## config.mk

```make
export PLATFORM = asap7
export DESIGN_NAME = clock_calendar_core_flat
export DESIGN_NICKNAME = d
export VERILOG_FILES = /design/src/rtl/clock_cal_pkg.sv /design/src/rtl/clock_calendar_core_if.sv /design/src/rtl/bcd2_counter.sv /design/src/rtl/clock_calendar_core.sv /design/src/flat_wrapper.sv
export SDC_FILE = /design/constraint.sdc
export NUM_CORES = 1
export LEC_CHECK = 0
export ABC_AREA = 1
export BUFFER_PORTS_ARGS = -buffer_cell BUFx2_ASAP7_75t_R
export CAP_MARGIN = 20
export CORE_AREA = 0.8 0.8 11.7 11.9
export CORNER = WC
export CTS_CLUSTER_DIAMETER = 30
export CTS_CLUSTER_SIZE = 28
export DETAILED_ROUTE_END_ITERATION = 16
export DIE_AREA = 0 0 12.5 12.7
export GPL_TIMING_DRIVEN = 0
export PLACE_DENSITY = 0.76
export SETUP_SLACK_MARGIN = 2.0
export SYNTH_ARGS = -nofsm -noshare
export SYNTH_HDL_FRONTEND = slang
export SYNTH_SLANG_ARGS = --single-unit
```

## constraint.sdc

```tcl
# times in ps, capacitances in fF
create_clock -name clk -period 1290 [get_ports clk]
set_input_delay 258 -clock clk [delete_from_list [all_inputs] [get_ports clk]]
set_output_delay 258 -clock clk [all_outputs]
set_load 1 [all_outputs]
```

## src/rtl/clock_cal_pkg.sv

```systemverilog
// Shared types, constants and BCD helpers for the clock/calendar core.
// Contents: FSM state enum, blink_led field codes, BCD range limits,
// two-digit BCD step, leap-year test and days-in-month lookup.
package clock_cal_pkg;

    typedef enum logic {
        ST_RUN = 1'b0,
        ST_SET = 1'b1
    } state_e;

    localparam logic [1:0] BLINK_NONE = 2'b00;
    localparam logic [1:0] BLINK_F1   = 2'b01;
    localparam logic [1:0] BLINK_F2   = 2'b10;
    localparam logic [1:0] BLINK_F3   = 2'b11;

    localparam logic [7:0]  BCD_ZERO     = 8'h00;
    localparam logic [7:0]  BCD_ONE      = 8'h01;
    localparam logic [7:0]  BCD_MAX_MS   = 8'h59;
    localparam logic [7:0]  BCD_MAX_HH   = 8'h23;
    localparam logic [7:0]  BCD_MAX_MO   = 8'h12;
    localparam logic [15:0] BCD_MAX_YYYY = 16'h9999;

    // Next value of a two-digit BCD counter; anything at or past max wraps to min.
    function automatic logic [7:0] bcd2_next(input logic [7:0] v,
                                             input logic [7:0] min_v,
                                             input logic [7:0] max_v);
        if (v >= max_v)
            return min_v;
        else if (v[3:0] == 4'd9)
            return {v[7:4] + 4'd1, 4'd0};
        else
            return {v[7:4], v[3:0] + 4'd1};
    endfunction

    // 10*t + u is divisible by 4 iff 2*t + u is, so only tens parity matters.
    function automatic logic bcd2_div4(input logic [7:0] v);
        if (v[4])
            return (v[3:0] == 4'd2) || (v[3:0] == 4'd6);
        else
            return (v[3:0] == 4'd0) || (v[3:0] == 4'd4) || (v[3:0] == 4'd8);
    endfunction

    // Century years (low pair 00) are leap only when the high pair is divisible by 4.
    function automatic logic is_leap(input logic [15:0] y);
        if (y[7:0] != 8'h00)
            return bcd2_div4(y[7:0]);
        else
            return bcd2_div4(y[15:8]);
    endfunction

    function automatic logic [7:0] days_in_month(input logic [7:0]  mo,
                                                 input logic [15:0] y,
                                                 input logic        leap_en);
        case (mo)
            8'h04, 8'h06, 8'h09, 8'h11: return 8'h30;
            8'h02:                      return (leap_en && is_leap(y)) ? 8'h29 : 8'h28;
            default:                    return 8'h31;
        endcase
    endfunction

endpackage

```

## src/rtl/clock_calendar_core_if.sv

```systemverilog
// Button/tick inputs and display-facing outputs of the clock/calendar core.
// master: event source and display consumer; slave: the core itself.
interface clock_calendar_core_if;
    logic        tick_1hz;
    logic        btn_mode;
    logic        btn_view;
    logic        btn_sel;
    logic        btn_inc;
    logic [7:0]  bcd_ss;
    logic [7:0]  bcd_mm;
    logic [7:0]  bcd_hh;
    logic [7:0]  bcd_dd;
    logic [7:0]  bcd_mo;
    logic [15:0] bcd_yyyy;
    logic        smh_dmy;
    logic        dem_chinh;
    logic [1:0]  blink_led;

    modport master (
        output tick_1hz, btn_mode, btn_view, btn_sel, btn_inc,
        input  bcd_ss, bcd_mm, bcd_hh, bcd_dd, bcd_mo, bcd_yyyy,
        input  smh_dmy, dem_chinh, blink_led
    );

    modport slave (
        input  tick_1hz, btn_mode, btn_view, btn_sel, btn_inc,
        output bcd_ss, bcd_mm, bcd_hh, bcd_dd, bcd_mo, bcd_yyyy,
        output smh_dmy, dem_chinh, blink_led
    );
endinterface

```

## src/rtl/bcd2_counter.sv

```systemverilog
// Two-digit packed-BCD register with programmable wrap range.
// Ports: clk, rst (sync, active high), inc_i, load_i/load_val_i (load wins),
// min_i/max_i wrap range, val_o registered value, carry_c_o = inc at max.
module bcd2_counter
    import clock_cal_pkg::*;
#(
    parameter logic [7:0] RESET_VAL = 8'h00
) (
    input  logic       clk,
    input  logic       rst,
    input  logic       inc_i,
    input  logic       load_i,
    input  logic [7:0] load_val_i,
    input  logic [7:0] min_i,
    input  logic [7:0] max_i,
    output logic [7:0] val_o,
    output logic       carry_c_o
);
    logic [7:0] val_q;
    logic [7:0] val_d;

    always_comb begin
        val_d = val_q;
        if (load_i)
            val_d = load_val_i;
        else if (inc_i)
            val_d = bcd2_next(val_q, min_i, max_i);
    end

    always_ff @(posedge clk) begin
        if (rst)
            val_q <= RESET_VAL;
        else
            val_q <= val_d;
    end

    assign val_o     = val_q;
    assign carry_c_o = inc_i && (val_q >= max_i);
endmodule

```

## src/rtl/clock_calendar_core.sv

```systemverilog
// Time/date keeping core: BCD seconds..year with Gregorian month lengths and a
// RUN/SET button state machine feeding the seven-segment display stage.
// Ports: clk, rst (sync, active high), bus (clock_calendar_core_if.slave).
// Build option: CLOCK_CAL_LEAP_EN enables leap-year February (29 days).
module clock_calendar_core
    import clock_cal_pkg::*;
#(
    parameter logic [15:0] RESET_YEAR = 16'h2000
) (
    input  logic                        clk,
    input  logic                        rst,
    clock_calendar_core_if.slave        bus
);
`ifdef CLOCK_CAL_LEAP_EN
    localparam logic LEAP_EN = 1'b1;
`else
    localparam logic LEAP_EN = 1'b0;
`endif

    state_e     state_q;
    logic       view_q;
    logic       dem_q;
    logic [1:0] blink_q;

    logic [7:0] ss_q, mm_q, hh_q, dd_q, mo_q, yl_q, yh_q;
    logic       ss_cy, mm_cy, hh_cy, dd_cy, mo_cy, yl_cy, unused_yh_cy;
    logic       run_c, set_inc_c;
    logic [2:0] fsel_c;
    logic       ss_inc_c, mm_inc_c, hh_inc_c, dd_inc_c, mo_inc_c, yl_inc_c;
    logic [7:0] mo_nxt_c, yl_nxt_c, yh_nxt_c, dim_c, dim_nxt_c;
    logic       dd_load_c;

    // Edits are suppressed when btn_mode leaves SET in the same cycle.
    assign run_c     = (state_q == ST_RUN);
    assign set_inc_c = (state_q == ST_SET) && bus.btn_inc && !bus.btn_mode;
    assign fsel_c    = {view_q, blink_q};

    // Carries only ripple in RUN; in SET a single field steps on its own.
    assign ss_inc_c = (run_c && bus.tick_1hz) || (set_inc_c && fsel_c == {1'b0, BLINK_F3});
    assign mm_inc_c = (run_c && ss_cy)        || (set_inc_c && fsel_c == {1'b0, BLINK_F2});
    assign hh_inc_c = (run_c && mm_cy)        || (set_inc_c && fsel_c == {1'b0, BLINK_F1});
    assign dd_inc_c = (run_c && hh_cy)        || (set_inc_c && fsel_c == {1'b1, BLINK_F1});
    assign mo_inc_c = (run_c && dd_cy)        || (set_inc_c && fsel_c == {1'b1, BLINK_F2});
    assign yl_inc_c = (run_c && mo_cy)        || (set_inc_c && fsel_c == {1'b1, BLINK_F3});

    // Month/year next values drive the same-cycle day clamp.
    assign mo_nxt_c  = mo_inc_c ? bcd2_next(mo_q, BCD_ONE, BCD_MAX_MO) : mo_q;
    assign yl_nxt_c  = yl_inc_c ? bcd2_next(yl_q, BCD_ZERO, BCD_MAX_YYYY[7:0]) : yl_q;
    assign yh_nxt_c  = yl_cy ? bcd2_next(yh_q, BCD_ZERO, BCD_MAX_YYYY[15:8]) : yh_q;
    assign dim_c     = days_in_month(mo_q, {yh_q, yl_q}, LEAP_EN);
    assign dim_nxt_c = days_in_month(mo_nxt_c, {yh_nxt_c, yl_nxt_c}, LEAP_EN);
    assign dd_load_c = !dd_inc_c && (dd_q > dim_nxt_c);

    bcd2_counter #(.RESET_VAL(BCD_ZERO)) u_ss (
        .clk(clk), .rst(rst), .inc_i(ss_inc_c), .load_i(1'b0), .load_val_i(BCD_ZERO),
        .min_i(BCD_ZERO), .max_i(BCD_MAX_MS), .val_o(ss_q), .carry_c_o(ss_cy));

    bcd2_counter #(.RESET_VAL(BCD_ZERO)) u_mm (
        .clk(clk), .rst(rst), .inc_i(mm_inc_c), .load_i(1'b0), .load_val_i(BCD_ZERO),
        .min_i(BCD_ZERO), .max_i(BCD_MAX_MS), .val_o(mm_q), .carry_c_o(mm_cy));

    bcd2_counter #(.RESET_VAL(BCD_ZERO)) u_hh (
        .clk(clk), .rst(rst), .inc_i(hh_inc_c), .load_i(1'b0), .load_val_i(BCD_ZERO),
        .min_i(BCD_ZERO), .max_i(BCD_MAX_HH), .val_o(hh_q), .carry_c_o(hh_cy));

    bcd2_counter #(.RESET_VAL(BCD_ONE)) u_dd (
        .clk(clk), .rst(rst), .inc_i(dd_inc_c), .load_i(dd_load_c), .load_val_i(dim_nxt_c),
        .min_i(BCD_ONE), .max_i(dim_c), .val_o(dd_q), .carry_c_o(dd_cy));

    bcd2_counter #(.RESET_VAL(BCD_ONE)) u_mo (
        .clk(clk), .rst(rst), .inc_i(mo_inc_c), .load_i(1'b0), .load_val_i(BCD_ZERO),
        .min_i(BCD_ONE), .max_i(BCD_MAX_MO), .val_o(mo_q), .carry_c_o(mo_cy));

    bcd2_counter #(.RESET_VAL(RESET_YEAR[7:0])) u_yl (
        .clk(clk), .rst(rst), .inc_i(yl_inc_c), .load_i(1'b0), .load_val_i(BCD_ZERO),
        .min_i(BCD_ZERO), .max_i(BCD_MAX_YYYY[7:0]), .val_o(yl_q), .carry_c_o(yl_cy));

    bcd2_counter #(.RESET_VAL(RESET_YEAR[15:8])) u_yh (
        .clk(clk), .rst(rst), .inc_i(yl_cy), .load_i(1'b0), .load_val_i(BCD_ZERO),
        .min_i(BCD_ZERO), .max_i(BCD_MAX_YYYY[15:8]), .val_o(yh_q), .carry_c_o(unused_yh_cy));

    // RUN/SET machine with view toggle and field selection.
    always_ff @(posedge clk) begin
        if (rst) begin
            state_q <= ST_RUN;
            dem_q   <= 1'b0;
            view_q  <= 1'b0;
            blink_q <= BLINK_NONE;
        end else begin
            if (bus.btn_view)
                view_q <= !view_q;
            case (state_q)
                ST_RUN: begin
                    if (bus.btn_mode) begin
                        state_q <= ST_SET;
                        dem_q   <= 1'b1;
                        blink_q <= BLINK_F1;
                    end
                end
                ST_SET: begin
                    if (bus.btn_mode) begin
                        state_q <= ST_RUN;
                        dem_q   <= 1'b0;
                        blink_q <= BLINK_NONE;
                    end else if (bus.btn_sel) begin
                        blink_q <= (blink_q == BLINK_F3) ? BLINK_F1 : blink_q + 2'd1;
                    end
                end
                default: begin
                    state_q <= ST_RUN;
                    dem_q   <= 1'b0;
                    blink_q <= BLINK_NONE;
                end
            endcase
        end
    end

    assign bus.bcd_ss    = ss_q;
    assign bus.bcd_mm    = mm_q;
    assign bus.bcd_hh    = hh_q;
    assign bus.bcd_dd    = dd_q;
    assign bus.bcd_mo    = mo_q;
    assign bus.bcd_yyyy  = {yh_q, yl_q};
    assign bus.smh_dmy   = view_q;
    assign bus.dem_chinh = dem_q;
    assign bus.blink_led = blink_q;
endmodule

```

## src/flat_wrapper.sv

```systemverilog
// flat-port wrapper written by rule: the top's interface ports become plain ports
module clock_calendar_core_flat import clock_cal_pkg::*;
#(
    parameter logic [15:0] RESET_YEAR = 16'h2000
)
  (clk, rst, bus_tick_1hz, bus_btn_mode, bus_btn_view, bus_btn_sel, bus_btn_inc, bus_bcd_ss, bus_bcd_mm, bus_bcd_hh, bus_bcd_dd, bus_bcd_mo, bus_bcd_yyyy, bus_smh_dmy, bus_dem_chinh, bus_blink_led);
  clock_calendar_core_if bus_i ();
  input  logic clk;
  input  logic rst;
  input wire logic [$bits(bus_i.tick_1hz)-1:0] bus_tick_1hz;
  input wire logic [$bits(bus_i.btn_mode)-1:0] bus_btn_mode;
  input wire logic [$bits(bus_i.btn_view)-1:0] bus_btn_view;
  input wire logic [$bits(bus_i.btn_sel)-1:0] bus_btn_sel;
  input wire logic [$bits(bus_i.btn_inc)-1:0] bus_btn_inc;
  output wire logic [$bits(bus_i.bcd_ss)-1:0] bus_bcd_ss;
  output wire logic [$bits(bus_i.bcd_mm)-1:0] bus_bcd_mm;
  output wire logic [$bits(bus_i.bcd_hh)-1:0] bus_bcd_hh;
  output wire logic [$bits(bus_i.bcd_dd)-1:0] bus_bcd_dd;
  output wire logic [$bits(bus_i.bcd_mo)-1:0] bus_bcd_mo;
  output wire logic [$bits(bus_i.bcd_yyyy)-1:0] bus_bcd_yyyy;
  output wire logic [$bits(bus_i.smh_dmy)-1:0] bus_smh_dmy;
  output wire logic [$bits(bus_i.dem_chinh)-1:0] bus_dem_chinh;
  output wire logic [$bits(bus_i.blink_led)-1:0] bus_blink_led;
  assign bus_i.tick_1hz = bus_tick_1hz;
  assign bus_i.btn_mode = bus_btn_mode;
  assign bus_i.btn_view = bus_btn_view;
  assign bus_i.btn_sel = bus_btn_sel;
  assign bus_i.btn_inc = bus_btn_inc;
  assign bus_bcd_ss = bus_i.bcd_ss;
  assign bus_bcd_mm = bus_i.bcd_mm;
  assign bus_bcd_hh = bus_i.bcd_hh;
  assign bus_bcd_dd = bus_i.bcd_dd;
  assign bus_bcd_mo = bus_i.bcd_mo;
  assign bus_bcd_yyyy = bus_i.bcd_yyyy;
  assign bus_smh_dmy = bus_i.smh_dmy;
  assign bus_dem_chinh = bus_i.dem_chinh;
  assign bus_blink_led = bus_i.blink_led;
  clock_calendar_core #(.RESET_YEAR(RESET_YEAR)) u_core (.clk(clk), .rst(rst), .bus(bus_i));
endmodule
```

## asap7_excerpts/config.mk

```make
# Excerpt of asap7/config.mk
# The design's config.mk overrides what is set with ?=.
export DONT_USE_CELLS          = *x1p*_ASAP7* *xp*_ASAP7*
export DONT_USE_CELLS          += SDF* ICG*
export IO_PLACER_H             ?= M4
export IO_PLACER_V             ?= M5
export PLACE_DENSITY ?= 0.60
export MIN_ROUTING_LAYER       ?= M2
export MIN_CLK_ROUTING_LAYER   ?= M4
export MAX_ROUTING_LAYER       ?= M7
```

## asap7_excerpts/tech.lef

```lef
# Excerpt of asap7/lef/asap7_tech_1x_201209.lef
LAYER M2
  TYPE ROUTING ;
  DIRECTION HORIZONTAL ;
  WIDTH 0.018 ;
  PITCH 0.045 0.036 ;
END M2
LAYER M3
  TYPE ROUTING ;
  DIRECTION VERTICAL ;
  PITCH 0.036 ;
  WIDTH 0.018 ;
END M3
LAYER M4
  TYPE ROUTING ;
  DIRECTION HORIZONTAL ;
  PITCH 0.048 ;
  WIDTH 0.024 ;
END M4
LAYER M5
  TYPE ROUTING ;
  DIRECTION VERTICAL ;
  PITCH 0.048 ;
  WIDTH 0.024 ;
END M5
LAYER M6
  TYPE ROUTING ;
  DIRECTION HORIZONTAL ;
  PITCH 0.064 ;
  WIDTH 0.032 ;
END M6
LAYER M7
  TYPE ROUTING ;
  DIRECTION VERTICAL ;
  PITCH 0.064 ;
  WIDTH 0.032 ;
  TYPE ROUTING ;
  DIRECTION VERTICAL ;
END M7
# Excerpt of asap7/lef/asap7sc7p5t_28_R_1x_220121a.lef
SITE asap7sc7p5t
  CLASS CORE ;
  SIZE 0.054 BY 0.270 ;
END asap7sc7p5t
```

## asap7_excerpts/setRC.tcl

```tcl
# Excerpt of asap7/setRC.tcl
# Resistance in kohm and capacitance in fF, per um of wire. Final timing uses extracted values instead.
set_layer_rc -layer M2 -resistance 4.62311E-02 -capacitance 1.84542E-01
set_layer_rc -layer M3 -resistance 3.63251E-02 -capacitance 1.53955E-01
set_layer_rc -layer M4 -resistance 2.03083E-02 -capacitance 1.89434E-01
set_layer_rc -layer M5 -resistance 1.93005E-02 -capacitance 1.71593E-01
set_layer_rc -layer M6 -resistance 1.18619E-02 -capacitance 1.76146E-01
set_layer_rc -layer M7 -resistance 1.25311E-02 -capacitance 1.47030E-01
set_wire_rc -signal -resistance 3.23151E-02 -capacitance 1.73323E-01
set_wire_rc -clock -resistance 5.13971E-02 -capacitance 1.44549E-01
```

## asap7_excerpts/cells.lib

```liberty
/* An excerpt, not the whole library; the values are those that the flow read. It holds, for a
   selection of cell families, the type with the most instances after synthesis of run 1. It also
   covers part of the worst setup path after synthesis of run 1. Delay tables are given for some
   arcs of that path, cut to the rows and columns near its slews and loads. Of an arc's conditions,
   only those that set its delay on the path are kept. All files have the units and conditions of
   the first. Other cells, attributes and tables are omitted. */
/* asap7/lib/NLDM/asap7sc7p5t_AO_RVT_SS_nldm_211120.lib.gz */
library (asap7sc7p5t_AO_RVT_SS_nldm_211120) {
  delay_model : table_lookup;
  capacitive_load_unit (1,ff);
  leakage_power_unit : "1pW";
  time_unit : "1ps";
  voltage_unit : "1V";
  nom_temperature : 100;
  nom_voltage : 0.63;
  operating_conditions (PVT_0P63V_100C) {
    process : 1;
    temperature : 100;
    voltage : 0.63;
  }
  lu_table_template (delay_template_7x7_x1) {
    variable_1 : input_net_transition;
    variable_2 : total_output_net_capacitance;
  }
  cell (AOI21x1_ASAP7_75t_R) {
    area : 0.11664;
    pin (Y) {
      direction : output;
      function : "(!A1 * !B) + (!A2 * !B)";
      timing () {
        related_pin : "A2";
        timing_sense : negative_unate;
        timing_type : combinational;
        cell_rise (delay_template_7x7_x1) {
          index_1 ("10, 20, 40, 80");
          index_2 ("2.88, 5.76, 11.52");
          values ( \
            "30.0598, 48.3105, 84.7338", \
            "32.6812, 50.951, 87.3792", \
            "37.7186, 55.9967, 92.5412", \
            "46.445, 66.3129, 102.806" \
          );
        }
      }
    }
    pin (A1) {
      direction : input;
      capacitance : 1.02945;
    }
    pin (A2) {
      direction : input;
      capacitance : 0.885352;
    }
    pin (B) {
      direction : input;
      capacitance : 1.06635;
    }
  }
}
/* asap7/lib/NLDM/asap7sc7p5t_INVBUF_RVT_SS_nldm_220122.lib.gz */
library (asap7sc7p5t_INVBUF_RVT_SS_nldm_211120) {
  lu_table_template (delay_template_7x7_x1) {
    variable_1 : input_net_transition;
    variable_2 : total_output_net_capacitance;
  }
  cell (BUFx12f_ASAP7_75t_R) {
    area : 0.26244;
    pin (Y) {
      direction : output;
      function : "A";
      timing () {
        related_pin : "A";
        timing_sense : positive_unate;
        timing_type : combinational;
        cell_fall (delay_template_7x7_x1) {
          index_1 ("40, 80, 160");
          index_2 ("11.52, 23.04, 46.08");
          values ( \
            "39.4659, 45.3064, 55.5714", \
            "49.6192, 55.7432, 66.1975", \
            "63.2252, 69.7302, 80.5908" \
          );
        }
      }
    }
    pin (A) {
      direction : input;
      capacitance : 2.17579;
    }
  }
  cell (INVx1_ASAP7_75t_R) {
    area : 0.04374;
    leakage_power () {
      value : 707.158;
    }
    pin (Y) {
      direction : output;
      function : "!A";
    }
    pin (A) {
      direction : input;
      capacitance : 0.578766;
    }
  }
}
/* asap7/lib/NLDM/asap7sc7p5t_OA_RVT_SS_nldm_211120.lib.gz */
library (asap7sc7p5t_OA_RVT_SS_nldm_211120) {
  lu_table_template (delay_template_7x7_x1) {
    variable_1 : input_net_transition;
    variable_2 : total_output_net_capacitance;
  }
  cell (OAI21x1_ASAP7_75t_R) {
    area : 0.11664;
    pin (Y) {
      direction : output;
      function : "(!A1 * !A2) + (!B)";
      timing () {
        related_pin : "B";
        timing_sense : negative_unate;
        timing_type : combinational;
        when : "(!A1 * A2)";
        cell_fall (delay_template_7x7_x1) {
          index_1 ("80, 160");
          index_2 ("5.76, 11.52, 23.04");
          values ( \
            "59.3138, 84.8061, 134.846", \
            "79.5789, 112.051, 162.29" \
          );
        }
      }
    }
    pin (A1) {
      direction : input;
      capacitance : 1.02824;
    }
    pin (A2) {
      direction : input;
      capacitance : 0.874367;
    }
    pin (B) {
      direction : input;
      capacitance : 1.16756;
    }
  }
}
/* asap7/lib/NLDM/asap7sc7p5t_SEQ_RVT_SS_nldm_220123.lib */
library (asap7sc7p5t_SEQ_RVT_SS_nldm_220123) {
  cell (DFFHQNx1_ASAP7_75t_R) {
    area : 0.2916;
    leakage_power () {
      value : 3148.24;
    }
    pin (QN) {
      direction : output;
      function : "IQN";
    }
    pin (CLK) {
      direction : input;
      capacitance : 0.446638;
    }
    pin (D) {
      direction : input;
      capacitance : 0.524726;
    }
    ff (IQN,IQNN) {
      clocked_on : "CLK";
      next_state : "!D";
    }
  }
}
/* asap7/lib/NLDM/asap7sc7p5t_SIMPLE_RVT_SS_nldm_211120.lib.gz */
library (asap7sc7p5t_SIMPLE_RVT_SS_nldm_211120) {
  lu_table_template (delay_template_7x7_x1) {
    variable_1 : input_net_transition;
    variable_2 : total_output_net_capacitance;
  }
  cell (AND3x1_ASAP7_75t_R) {
    area : 0.08748;
    leakage_power () {
      value : 1507.8;
    }
    pin (Y) {
      direction : output;
      function : "(A * B * C)";
    }
    pin (A) {
      direction : input;
      capacitance : 0.548668;
    }
    pin (B) {
      direction : input;
      capacitance : 0.511133;
    }
    pin (C) {
      direction : input;
      capacitance : 0.510343;
    }
  }
  cell (NAND2x1_ASAP7_75t_R) {
    area : 0.08748;
    leakage_power () {
      value : 1019.9;
    }
    pin (Y) {
      direction : output;
      function : "(!A) + (!B)";
    }
    pin (A) {
      direction : input;
      capacitance : 0.924899;
    }
    pin (B) {
      direction : input;
      capacitance : 0.924444;
    }
  }
  cell (NAND2x2_ASAP7_75t_R) {
    area : 0.1458;
    pin (Y) {
      direction : output;
      function : "(!A) + (!B)";
      timing () {
        related_pin : "B";
        timing_sense : negative_unate;
        timing_type : combinational;
        cell_rise (delay_template_7x7_x1) {
          index_1 ("10, 20, 40");
          index_2 ("1.44, 2.88, 5.76");
          values ( \
            "14.2328, 19.1879, 28.5666", \
            "17.7064, 22.496, 32.0957", \
            "23.2688, 29.5775, 39.4848" \
          );
        }
      }
    }
    pin (A) {
      direction : input;
      capacitance : 1.79122;
    }
    pin (B) {
      direction : input;
      capacitance : 1.91095;
    }
  }
  cell (NOR2x1_ASAP7_75t_R) {
    area : 0.08748;
    leakage_power () {
      value : 1352.53;
    }
    pin (Y) {
      direction : output;
      function : "(!A * !B)";
    }
    pin (A) {
      direction : input;
      capacitance : 0.940205;
    }
    pin (B) {
      direction : input;
      capacitance : 0.955654;
    }
  }
  cell (NOR2x2_ASAP7_75t_R) {
    area : 0.1458;
    pin (Y) {
      direction : output;
      function : "(!A * !B)";
      timing () {
        related_pin : "B";
        timing_sense : negative_unate;
        timing_type : combinational;
        cell_rise (delay_template_7x7_x1) {
          index_1 ("20, 40, 80");
          index_2 ("1.44, 2.88");
          values ( \
            "16.6781, 21.4803", \
            "20.7427, 27.0768", \
            "25.6614, 34.1829" \
          );
        }
      }
    }
    pin (A) {
      direction : input;
      capacitance : 1.81013;
    }
    pin (B) {
      direction : input;
      capacitance : 1.92722;
    }
  }
}
```

## Word level (Yosys, flattened, before mapping)

Cells that the tools add are included.

- Add/subtract/negate cells: 15
- Multipliers: 0
- Div/mod/pow operators: 0
- Magnitude comparators: 8
- Equality and inequality tests: 27
- Shift operators: 0
- Muxes and demuxes: 30
- Bitwise operators: 1
- Reductions and logical operators: 47

Operators with widths:

| operator | number |
|---|---|
| 2-to-1 mux 8 bit | 17 |
| adder 4 x 1 -> 4 bit, second input constant | 14 |
| == test 8 x 3 -> 1 bit, second input constant | 4 |
| == test 4 bit, second input constant | 7 |
| logical AND 1 bit | 21 |
| one-hot mux 5 bit (2 select lines) | 2 |
| == test 8 x 2 -> 1 bit, second input constant | 2 |
| == test 8 x 4 -> 1 bit, second input constant | 2 |
| == test 8 x 5 -> 1 bit, second input constant | 2 |
| >= comparator 8 x 7 -> 1 bit, second input constant | 2 |
| >= comparator 8 bit, second input constant | 2 |
| AND reduction 2 bit | 8 |
| nonzero test 2 bit | 6 |
| == test 3 bit, second input constant | 3 |
| >= comparator 8 x 5 -> 1 bit, second input constant | 1 |
| >= comparator 8 x 6 -> 1 bit | 1 |
| >= comparator 8 x 6 -> 1 bit, second input constant | 1 |
| > comparator 8 x 6 -> 1 bit | 1 |
| 2-to-1 mux 2 bit | 4 |
| OR reduction 4 bit | 2 |
| == test 3 x 2 -> 1 bit, second input constant | 2 |
| logical OR 1 bit | 6 |
| 2-to-1 mux 1 bit | 4 |
| inequality test 2 bit, second input constant | 2 |
| other kinds (9) | 12 |

- Flip-flop bits (word level): 61
- Bits in latches: 0
- Bits in writable memories: 0
- ROM bits: 0
- Output and inout port bits: 60
- Memories kept: 0

## Logic depth before layout (Yosys ltp)

Gate-level depths: netlist of run 1.

- Word-level depth: 24
- Gate-level depth with buffers: 20
- Gate-level depth less buffers: 19

## Hierarchy

A second synthesis of run 1 with hierarchy kept.

- Cell total of the unflattened synthesis: 1059
- Area total of the unflattened synthesis: 116.873 µm²

By module, submodules not included:

| module | times used | cells an instance | area an instance (µm²) | sequential area each (µm²) |
|---|---|---|---|---|
| bcd2_counter at u_core.u_hh ... | 4 | 132 | 14.740 | 2.333 |
| bcd2_counter at u_core.u_dd ... | 2 | 130 | 14.522 | 2.333 |
| bcd2_counter at u_core.u_yh | 1 | 136 | 15.178 | 2.333 |
| clock_calendar_core | 1 | 135 | 13.691 | 1.458 |

## Worst setup path after synthesis of run 1

No wires, ideal clock.

- Path type: input port to flip-flop
- From: input bus_btn_mode
- To: register u_core.u_dd.val_q[4], in the netlist u_core.u_dd.val_o[4]
- Library setup time: 30.0 ps
- Arrival time: 800.7 ps
- Data required time: 1260.0 ps
- Path slack: 459.3 ps
- Stages on the path: 17
- Cell sequence: NOR2x2 -> NAND3x2 -> NOR2x1 -> AOI21x1 -> OAI21x1 -> NAND2x1 -> OAI21x1 -> BUFx12f -> NAND2x2 -> NAND2x2 -> NOR3x2 -> NAND3x1 -> AOI21x1 -> OAI21x1 -> NOR2x1 -> NOR3x1 -> NOR2x2

- Cells in the longest elaborated chain, start to end: 24

Ends and longest elaborated chain:

| element | line | source |
|---|---|---|
| start: declaration | flat_wrapper.sv:11 | `input wire logic [$bits(bus_i.btn_mode)-1:0] bus_btn_mode;` |
| logical NOT 1 bit (*) | clock_calendar_core.sv:35 | `assign set_inc_c = (state_q == ST_SET) && bus.btn_inc && !bus.btn_mode;` |
| logical AND 1 bit (*) | clock_calendar_core.sv:35 |  |
| logical AND 1 bit | clock_calendar_core.sv:39 | `assign ss_inc_c = (run_c && bus.tick_1hz) \|\| (set_inc_c && fsel_c == {1'b0, BLINK_F3});` |
| logical OR 1 bit | clock_calendar_core.sv:39 |  |
| logical AND 1 bit | bcd2_counter.sv:38 | `assign carry_c_o = inc_i && (val_q >= max_i);` |
| logical AND 1 bit | clock_calendar_core.sv:40 | `assign mm_inc_c = (run_c && ss_cy) \|\| (set_inc_c && fsel_c == {1'b0, BLINK_F2});` |
| logical OR 1 bit | clock_calendar_core.sv:40 |  |
| logical AND 1 bit | bcd2_counter.sv:38 |  |
| [... 8 more ...] | -- |  |
| 2-to-1 mux 8 bit | -- |  |
| == test 8 x 3 -> 1 bit (tied with other cells) | clock_cal_pkg.sv:54 | `case (mo)` |
| OR reduction 4 bit | clock_cal_pkg.sv:54 |  |
| one-hot mux 5 bit (2 select lines) | clock_cal_pkg.sv:54 |  |
| > comparator 8 x 6 -> 1 bit | clock_calendar_core.sv:52 | `assign dd_load_c = !dd_inc_c && (dd_q > dim_nxt_c);` |
| logical AND 1 bit | clock_calendar_core.sv:52 |  |
| nonzero test 3 bit (no line) or nonzero test 2 bit (tied branches) | -- |  |
| AND reduction 2 bit (no line) | -- |  |
| end signal: assignment | bcd2_counter.sv:34 | `val_q <= val_d;` |
| end: declaration | bcd2_counter.sv:19 | `logic [7:0] val_q;` |

Every way passes the cells marked *; elsewhere a longest branch is shown, timed or not.
A chain may end at the register's enable or synchronous reset.

## Worst setup path after layout of run 1

Ends and elaborated chain as after synthesis.

## The excerpt's cells in the synthesized netlist of run 1

Instances and area:

| cell type | number | area of all instances (µm²) |
|---|---|---|
| INVx1 | 86 | 3.762 |
| NAND2x1 | 56 | 4.899 |
| DFFHQNx1 | 55 | 16.038 |
| NOR2x1 | 40 | 3.499 |
| AND3x1 | 38 | 3.324 |
| AOI21x1 | 22 | 2.566 |
| OAI21x1 | 20 | 2.333 |
| NAND2x2 | 10 | 1.458 |
| NOR2x2 | 8 | 1.166 |
| BUFx12f | 1 | 0.262 |
| types not in the excerpt (28) | 172 | 18.283 |
| total | 508 | 57.591 |

## Worst setup path after synthesis of run 1, arc by arc

No wires, ideal clock.

- Path type: input port to flip-flop
- Arrival at the input port: 258.0 ps

Arc by arc:

| cell type | timing arc | edges | input slew (ps) | load capacitance (fF) | arc delay (ps) | output arrival (ps) |
|---|---|---|---|---|---|---|
| NOR2x2 | B -> Y | rise -> fall | 0.0 | 4.48 | 16.1 | 274.1 |
| NAND3x2 | A -> Y | fall -> rise | 30.9 | 1.53 | 23.5 | 297.6 |
| NOR2x1 | B -> Y | rise -> fall | 38.3 | 1.06 | 22.6 | 320.2 |
| AOI21x1 | B -> Y | fall -> rise | 21.4 | 3.79 | 39.7 | 360.0 |
| OAI21x1 | A2 -> Y | rise -> fall | 64.4 | 5.10 | 45.6 | 405.5 |
| NAND2x1 | B -> Y | fall -> rise | 60.2 | 0.87 | 28.6 | 434.1 |
| OAI21x1 | A2 -> Y | rise -> fall | 31.8 | 4.02 | 32.7 | 466.8 |
| BUFx12f | A -> Y | fall -> fall | 46.3 | 12.67 | 41.6 | 508.4 |
| NAND2x2 | B -> Y | fall -> rise | 19.9 | 1.91 | 19.2 | 527.7 |
| NAND2x2 | B -> Y | rise -> fall | 27.3 | 4.19 | 22.6 | 550.3 |
| NOR3x2 | B -> Y | fall -> rise | 27.6 | 3.36 | 29.1 | 579.4 |
| NAND3x1 | B -> Y | rise -> fall | 39.1 | 0.88 | 20.3 | 599.7 |
| AOI21x1 | A2 -> Y | fall -> rise | 23.6 | 5.36 | 49.3 | 649.0 |
| OAI21x1 | B -> Y | rise -> fall | 86.8 | 8.00 | 71.2 | 720.2 |
| NOR2x1 | B -> Y | fall -> rise | 91.8 | 1.24 | 32.6 | 752.8 |
| NOR3x1 | A -> Y | rise -> fall | 44.0 | 1.92 | 31.6 | 784.4 |
| NOR2x2 | B -> Y | fall -> rise | 37.5 | 0.52 | 16.3 | 800.7 |

- Arrival time: 800.7 ps
- Data required time: 1260.0 ps
- Path slack: 459.3 ps

==> metrics.cfg, run 1 <==
[detailed_routing]
ant_nets = 0
vias = 4241
drc = 0
wl_microns = 1060
drt_iter0_drc = 53
viasPerCell = 6.41
firstDrtPassIters = 3
wire_per_inst_microns = 1.60

[clock_tree]
cts_setup_buffers = 0
clock_latency_ps = 87
cts_buffers = 5
cts.path.max_buffers = 2
cts_tree = built
cts_htree_levels = 2
root_buffer = BUFx4
cts_resized = 0
cts.clk_slew.worst_paths_ps = 41
cts.sinks = 55
cts-hold-fix-buffers = 0

[timing]
grt_setup_unrepaired = no
setup_viol = 0
tightest_slew_ps = 145
fin_skew_ps = 7.56
fin_crit_sh_pct = 66.0
hold_viol = 0
fin_tns_setup_ps = 0
max-slew-margin-rel_pct = 54.6
slew_viol_final = 0
clock.fmax_ghz = 1.17
layout_min_cycle_time_ps = 851

[critical_path]
crit_required_ps = 1356
reg2reg_to = u_core.u_dd.val_o[4]
r2r_cells = 18
crit_path_max_fanout = 10
end_kind = register
critical_path_buf_inv_count = 2
critPathKind = primary input to register
start_kind = primary input
crit_path_cell_trace = BUFx2 > NOR2x2 > NAND3x2 > NOR2x1 > AOI21x1 > OAI21x1 > NAND2x1 > OAI21x1 > BUFx12f > NAND2x2 > NAND2x2 > NOR3x2 > NAND3x1 > AOI21x1 > OAI21x1 > NOR2x1 > NOR3x1 > NOR2x2
r2r-start = u_core.u_mo.val_o[0]
cp.arrival_ps = 918
max_stage_delay_ps = 80
worstSetupStartpoint = bus_btn_mode
cp_top_family = simple AND/OR/NAND/NOR gates
critPathMostFrequentCell = OAI21x1
cp_slowest_cell = OAI21x1
path_depth = 18
regToRegSetupSlack_ps = 518
endpoint = u_core.u_dd.val_o[4]

[placed_design]
gp_congestion = 0.520
port_buffers = 59
dp_hpwl_microns = 859

[synth]
avgSynthCellArea_sq_um = 0.113
synth_area_sq_um = 57.6
synthArstFlopShare_pct = 0
ys.flop_type = DFFHQNx1
yosys.cell_types.count = 38
ys_seq_elements = 55
yosysWarnings = 1
ys_seq_area_share_pct = 27.8
syn_inst = 508

[grt]
grt_pass1_vias = 4011
gr-total-overflow = 0
grt_max_degree = 17
grt_usage_pct = 8.33
grt_pass1_wl_microns = 1760

[pwr]
switchingPower_mw = 0.0159
p_leak_nw = 952
p_per_area_nw_per_um2 = 1000
p_seq_share_pct = 61.7
p_int_mw = 0.0487
clockPowerShare_pct = 29.1
power_mw = 0.0655
power_frac_comb_pct = 9.1
peakVddDrop_mv = 0.753
swShare_pct = 24.2

[final_layout]
antenna_cells = 0
drive_gt1_share_pct = 32.2
syn_to_final_growth_pct = 13.3
fin_nets = 586

[die]
start_util_pct = 47.9
die_area_sq_um = 159
core-area_sq_um = 120
die_w_microns = 12.5
die_h_microns = 12.7
rows = 41
io_pins = 67

[worst_hold_path]
hold_depth = 2
hold_path_class = register to register

[run]
cap_violations = 0

[run_status]
outcome = complete, no violations

-- synthesized netlist by cell type (all sizes together) (3+ instances only) --
cell type | number | area share (%)
AO32 | 5 | 1.0
OA211 | 5 | 1.0
NOR3 | 6 | 2.1
AND4 | 8 | 1.4
AND2 | 23 | 3.6
XOR2 | 11 | 3.1
OR3 | 7 | 1.1
AOI21 | 22 | 4.5
OR4 | 3 | 0.53
INV | 103 | 8.5
NAND2 | 66 | 11
NAND3 | 16 | 4.7
DFFHQN | 55 | 28
NOR2 | 48 | 8.1
OAI21 | 20 | 4.1
AND3 | 38 | 5.8
OA21 | 20 | 3.5
BUF | 22 | 3.4
AO21 | 25 | 3.8
-- area by class of cell --
type / count / area [sq um]
clock inverter: 2 / 0.146
multi-input combinational: 327 / 34.7
clock buffer: 6 / 0.583
tie: 6 / 0.262
tap: 82 / 2.39
inverter: 103 / 4.88
sequential: 55 / 16.0
buffer: 22 / 1.94
timing repair buffer: 59 / 4.30
fill: 650 / 54.9
-- tightest hold or removal path, delay by kind of cell, from the launching register on --
kind	cells	cell delay, ps
simple gates	1	25
buf+inv	1	19
flops	1	86
-- logic make-up after synthesis --
logic type	Yosys count	share of synthesized area, %
other cells	1	0.0759
compound gates	100	18.6
flops	55	27.8
xor+xnor	11	3.06
buf+inv	125	11.8
simple gates	216	38.6
-- worst min-delay path by stage --
stage | from | end | slack, ps
after floorplan | u_core.u_mo.val_o[5] | u_core.u_mo.val_o[5] | 104
after global placement | u_core.u_mo.val_o[5] | u_core.u_mo.val_o[5] | 102
after detailed placement | u_core.u_mo.val_o[5] | u_core.u_mo.val_o[5] | 105
after CTS | u_core.u_mo.val_o[5] | u_core.u_mo.val_o[5] | 104
after global routing | u_core.u_mo.val_o[5] | u_core.u_mo.val_o[5] | 109
final | u_core.u_mo.val_o[5] | u_core.u_mo.val_o[5] | 104
-- flip-flops by register name (all words and copies together) (netlist names) --
name	flops
u_core.u_mo.val_o	8
u_core.u_yh.val_o	8
u_core.u_yl.val_o	8
u_core.u_mm.val_o	7
u_core.u_ss.val_o	7
u_core.u_dd.val_o	6
u_core.u_hh.val_o	6
u_core.bus.blink_led	2
u_core.bus.dem_chinh	1
u_core.bus.smh_dmy	1
u_core.state_q	1
-- routing by layer --
layer / vias to the layer above / wire [microns] / part of all wire [%] / GRT usage, %
M3: 194 / 522 / 49 / 17.3
M4: 42 / 85 / 8.0 / 2.36
M7: - / 0 / 0 / 0
M1: 1741 / - / - / -
M6: 0 / 0 / 0 / 0
M2: 2264 / 414 / 39 / 18.6
M5: 0 / 35 / 3.3 / 2.23
-- stage by stage --
step           cells  utilization [%]  hold slack, ps  worst slack (ps)  area [sq um]
3_5_place_dp     654             53.7             105               344          64.5
2_1_floorplan    513                -             104               459          57.8
5_1_grt          662             54.3             109               399          65.2
4_1_cts          662             54.3             104               438          65.2
3_3_place_gp     654             53.7             102               353          64.5
6_report         662             54.3             104               439          65.2
-- power by group through the flow --
stage	clock (mW)	combinational (mW)	sequential [mW]
after floorplan	0	0.00462	0.0421
after global placement	0	0.00594	0.0421
after detailed placement	0	0.00598	0.0421
after CTS	0.0196	0.00599	0.0404
after global routing	0.0206	0.00628	0.0404
final	0.0191	0.00599	0.0404
-- layout by cell type (no fill, tap or decap), types with 2 or more instances in the layout --
| master | n |
|---|---|
| INVx1 | 86 |
| BUFx2 | 77 |
| DFFHQNx1 | 55 |
| INVx3 | 6 |
| BUFx4 | 5 |
| AND3x1 | 38 |
| NAND2x2 | 10 |
| XOR2x2 | 11 |
| NAND3x1 | 15 |
| OR4x1 | 3 |
| NOR2x1 | 40 |
| BUFx3 | 2 |
| AO21x1 | 25 |
| OA21x2 | 20 |
| NOR3x1 | 4 |
| NAND2x1 | 56 |
| AND2x2 | 22 |
| NOR3x2 | 2 |
| TIELOx1 | 6 |
| OAI21x1 | 20 |
| OA211x2 | 5 |
| NOR2x2 | 8 |
| AOI21x1 | 22 |
| AND4x1 | 7 |
| AO32x1 | 5 |
| INVx2 | 11 |
| OR3x1 | 7 |
Note: power is estimated with default switching activity, not from simulation.
==> run 2: changes to the inputs <==
--- a/config.mk
+++ b/config.mk
@@ -15,7 +15,7 @@
 export DETAILED_ROUTE_END_ITERATION = 16
 export DIE_AREA = 0 0 12.5 12.7
 export GPL_TIMING_DRIVEN = 0
-export PLACE_DENSITY = 0.76
+export PLACE_DENSITY = 0.78
 export SETUP_SLACK_MARGIN = 2.0
 export SYNTH_ARGS = -nofsm -noshare
 export SYNTH_HDL_FRONTEND = slang
==> constraint.sdc (replaced) <==
# times in ps, capacitances in fF
create_clock -name clk -period 738 [get_ports clk]
set_input_delay 147.6 -clock clk [delete_from_list [all_inputs] [get_ports clk]]
set_output_delay 147.6 -clock clk [all_outputs]
set_load 1 [all_outputs]
==> run 2 against run 1 <==
Net effect:
- total power is 89% higher
- critical path depth unchanged
- die area is the same
- final area rose by 3.2%
- first-iteration DRC count up 70%
- utilization up 1.7 points
- cell count up 2.9%
- global-route usage grew 0.19 points
- non-clock buffer count increased by 20
- sequential share of layout area fell by 0.77 points
- worst setup slack lost 400 ps
- clock power rose by 130%
- critical endpoint is now u_core.u_dd.val_o[0]
- highest routed layer unchanged
==> metrics.cfg, run 2 (same netlist as run 1, synthesis figures left out) <==
[timing]
max-slew-margin-rel_pct = 59.8
tightest_slew_ps = 129
slew_viol_final = 0
hold_viol = 0
layout_min_cycle_time_ps = 704
fin_tns_setup_ps = 0
fin_hold_ws_ps = 93.0
clock.fmax_ghz = 1.42
grt_setup_unrepaired = no
setup_viol = 0
fin_crit_sh_pct = 95.4
fin_skew_ps = 7.67

[grt]
gr-total-overflow = 0
grt_max_degree = 17
grt_pass1_vias = 4101
grt_usage_pct = 8.52
grt_pass1_wl_microns = 1800

[detailed_routing]
drc = 0
firstDrtPassIters = 5
drt_iter0_drc = 90
viasPerCell = 6.36
vias = 4333
wire_per_inst_microns = 1.59
wl_microns = 1080
ant_nets = 0

[pwr]
peakVddDrop_mv = 0.973
p_leak_nw = 1010
p_per_area_nw_per_um2 = 1830
power_mw = 0.124

[placed_design]
gp_congestion = 0.525
dp_hpwl_microns = 851
port_buffers = 59

[final_layout]
fin_nets = 606
syn_to_final_growth_pct = 16.9
drive_gt1_share_pct = 34.7
antenna_cells = 0
layout_commonest_cell = BUFx2
fill_cells = 627
final_cell_mix = BUFx2 (90), INVx1 (86), DFFHQNx1 (55)

[clock_tree]
cts.path.max_buffers = 2
cts.sinks = 55
root_buffer = BUFx4
cts-hold-fix-buffers = 0
cts_buffers = 5
cts_htree_levels = 2
cts_tree = built
cts.clk_slew.worst_paths_ps = 47
clock_latency_ps = 87

[die]
die_w_microns = 12.5
io_pins = 67
start_util_pct = 47.9
rows = 41
die_area_sq_um = 159
core-area_sq_um = 120
die_h_microns = 12.7

[critical_path]
end_kind = register
crit_path_max_fanout = 8
critPathKind = register to register
start_kind = register
cp.arrival_ps = 770
crit_required_ps = 803

[run_status]
outcome = complete, no violations

[run]
cap_violations = 0

[worst_hold_path]
hold_path_class = primary input to register

## run 2: cell count changes in the layout (fill, tap and decap cells not counted), sizes merged
cell,delta
BUF,+20
INV,-1
## run 2: worst paths after layout
check	cells after the start	start	slack [ps]	to
worst min-delay path	3	bus_btn_view	93	u_core.bus.smh_dmy
worst min register to register	2	u_core.u_mo.val_o[5]	104	u_core.u_mo.val_o[5]
worst max-delay path	18	u_core.u_mo.val_o[0]	34	u_core.u_dd.val_o[0]
worst max register to register	18	u_core.u_mo.val_o[0]	34	u_core.u_dd.val_o[0]
## run 2: timing repair
item | 4_1_cts | 5_1_grt
pin swaps | 2 | 3
setup endpoints to repair | 6 | 5
setup buffers | 12 | 8
gates resized for setup | 1 | 2
## run 2: metal layers
layer	up-vias	routed length, microns	global-route usage, %
M3	190	540	17.5
M2	2321	423	19.2
M5	0	35	2.34
M6	0	0	0
M7	-	0	0
M1	1780	-	-
M4	42	80	2.39
## run 2: critical path, cell delays in order (launching register included)
cell	delay, ps
DFFHQNx1	107
BUFx6f	42
NAND2x2	20
NOR2x1	25
NAND2x1	37
OAI21x1	22
NAND2x1	29
NOR2x2	30
AOI21x1	42
BUFx6f	46
NAND2x1	21
NAND2x2	34
NOR3x2	37
OAI21x1	35
AOI21x1	22
OAI21x1	46
BUFx3	44
NAND3x1	16
NAND3x1	27
## run 2: report_power, final
group | switching, mW | leakage [nW] | internal [mW]
combinational | 0.00539 | 848 | 0.00390
sequential | 0.000655 | 142 | 0.0696
clock | 0.0222 | 19.2 | 0.0208
## run 2: stage by stage
step | area (sq um) | utilization (%) | cells | setup WS [ps]
4_1_cts | 66.6 | 55.4 | 673 | 2.56
2_1_floorplan | 57.8 | - | 513 | 17.7
5_1_grt | 67.3 | 56.0 | 681 | 1.24
3_5_place_dp | 64.5 | 53.7 | 654 | -94.9
3_3_place_gp | 64.5 | 53.7 | 654 | -86.7
6_report | 67.3 | 56.0 | 681 | 33.6
## run 2: area by class of cell
cell class	instances	area [sq um]	area share, %
Multi-Input combinational cell	327	34.8	51.7
Sequential cell	55	16.0	23.8
Timing Repair Buffer	79	5.96	8.86
Inverter	103	4.88	7.25
Tap cell	82	2.39	3.55
Buffer	22	1.97	2.92
Clock buffer	6	0.948	1.41
Tie cell	6	0.262	0.390
Clock inverter	1	0.0729	0.108
==> run 3: changes to the inputs <==
--- a/config.mk
+++ b/config.mk
@@ -7,7 +7,7 @@
 export LEC_CHECK = 0
 export ABC_AREA = 1
 export BUFFER_PORTS_ARGS = -buffer_cell BUFx2_ASAP7_75t_R
-export CAP_MARGIN = 20
+export CAP_MARGIN = 30
 export CORE_AREA = 0.8 0.8 11.7 11.9
 export CORNER = WC
 export CTS_CLUSTER_DIAMETER = 30
@@ -16,6 +16,7 @@
 export DIE_AREA = 0 0 12.5 12.7
 export GPL_TIMING_DRIVEN = 0
 export PLACE_DENSITY = 0.78
+export REMOVE_ABC_BUFFERS = 1
 export SETUP_SLACK_MARGIN = 2.0
 export SYNTH_ARGS = -nofsm -noshare
 export SYNTH_HDL_FRONTEND = slang
==> run 3 against run 2 <==
Net effect:
- routed wire length decreased by 4.4%
- critical endpoint unchanged
- clock skew decreased by 2.0 ps
- via count decreased by 2.7%
==> metrics.cfg, run 3 (same netlist as run 1, synthesis figures left out) <==
[placed_design]
gp_congestion = 0.553
dp_hpwl_microns = 820
dpl_cell_area_sq_um = 62.9
place_ws_ps = -166
placed_cells = 635
port_buffers = 60

[final_layout]
fill_cells = 657
final_cell_mix = INVx1 (86), BUFx2 (71), DFFHQNx1 (54)
syn_to_final_growth_pct = 13.9
fin_nets = 586
final_area_sq_um = 65.6
final_cells = 661
drive_gt1_share_pct = 33.0
antenna_cells = 0
layout_commonest_cell = INVx1

[pwr]
peakVddDrop_mv = 0.873
p_leak_nw = 959
p_per_area_nw_per_um2 = 1710

[die]
start_util_pct = 47.9
io_pins = 67
die_w_microns = 12.5
core-area_sq_um = 120
rows = 41
die_area_sq_um = 159
die_h_microns = 12.7

[run_status]
outcome = complete, no violations

[detailed_routing]
vias = 4218
drt_iter0_drc = 42
wl_microns = 1030
wl_m4_microns = 75
ant_nets = 0
routedLengthm2_microns = 380
drc = 0
wl_m3_microns = 539
firstDrtPassIters = 3
viasPerCell = 6.38
wire_per_inst_microns = 1.56

[clock_tree]
cts.sinks = 55
cts_htree_levels = 2
cts.path.max_buffers = 2
root_buffer = BUFx4
cts_buffers = 5
cts_tree = built
cts-hold-fix-buffers = 0
clock_latency_ps = 85
cts.clk_slew.worst_paths_ps = 43

[grt]
gr-total-overflow = 0
grt_max_degree = 16
grt_usage_pct = 8.20
grt_pass1_vias = 4043
grt_pass1_wl_microns = 1740

[critical_path]
start_kind = register
regToRegSetupSlack_ps = 32
critical_path_buf_inv_count = 3
crit_required_ps = 801
crit_path_max_fanout = 11
cp_slowest_cell = DFFHQNx1
crit_path_cell_trace = INVx4 > NAND2x2 > NOR2x2 > OAI21x1 > NAND2x1 > NOR2x2 > NOR2x2 > AOI21x1 > BUFx6f > NAND2x1 > NAND2x2 > AOI21x1 > NAND3x1 > AOI21x1 > OAI21x1 > BUFx3 > NAND3x1 > NAND3x1
end_kind = register
max_stage_delay_ps = 122
cp.arrival_ps = 770
critPathKind = register to register
cp_top_family = simple AND/OR/NAND/NOR gates

[timing]
setup_slack_ps = 31.8
setup_viol = 0
layout_min_cycle_time_ps = 706
fin_tns_setup_ps = 0
grt_setup_unrepaired = no
fin_skew_ps = 5.64
max-slew-margin-rel_pct = 56.9
clock.fmax_ghz = 1.42
slew_viol_final = 0
fin_crit_sh_pct = 95.7
fin_hold_ws_ps = 96.6
tightest_slew_ps = 138
hold_viol = 0

[worst_hold_path]
hold_path_class = primary input to register

[run]
cap_violations = 0

[run 3: path summary, 6_finish.rpt]
kind	cells past startpoint	startpoint	endpoint
worst min register to register	2	u_core.u_mo.val_o[6]	u_core.u_mo.val_o[6]
worst max-delay path	18	u_core.u_mo.val_o[0]	u_core.u_dd.val_o[0]
worst max register to register	18	u_core.u_mo.val_o[0]	u_core.u_dd.val_o[0]
worst min-delay path	3	bus_btn_view	u_core.bus.smh_dmy
[run 3: layout make-up]
type / instances / area, sq um / area share [%]
multi-input cells: 327 / 34.9 / 53.2
repair buffers: 81 / 6.42 / 9.78
inverters: 103 / 4.88 / 7.45
clock inverters: 1 / 0.0729 / 0.111
flip-flops and latches: 55 / 16.1 / 24.5
well taps: 82 / 2.39 / 3.65
clock buffers: 6 / 0.583 / 0.889
tie cells: 6 / 0.262 / 0.400
[run 3: per-stage QoR]
step	util [%]	total power, mW
global route	54.6	0.115
CTS	54.2	0.113
floorplan	-	0.0797
detailed placement	52.4	0.0827
global placement	52.1	0.0823
finish	54.6	0.112
[run 3: tightest hold or removal path: stages]
cell     delay [ps]
BUFx2            22
AOI21x1          13
OA21x2           24
[run 3: routing by layer]
layer,track usage [%],part of all wire [%],vias to the layer above
M6,0,0,0
M1,-,-,1740
M7,0,0,-
M2,17.6,37,2232
M5,2.29,3.6,0
M3,17.7,52,195
M4,2.00,7.3,51
[run 3: power by group]
group	total, mW	leakage (nW)	internal (mW)	switching, mW
Sequential	0.0706	143	0.0697	0.000733
Combinational	0.00930	806	0.00349	0.00501
Clock	0.0320	10.3	0.0112	0.0209
[run 3: repair_timing]
item	CTS	global route
resized for setup	3	2
endpoints found under the setup margin	11	5
hold endpoints to repair	0	0
pin swaps	3	2
setup buffers	15	4
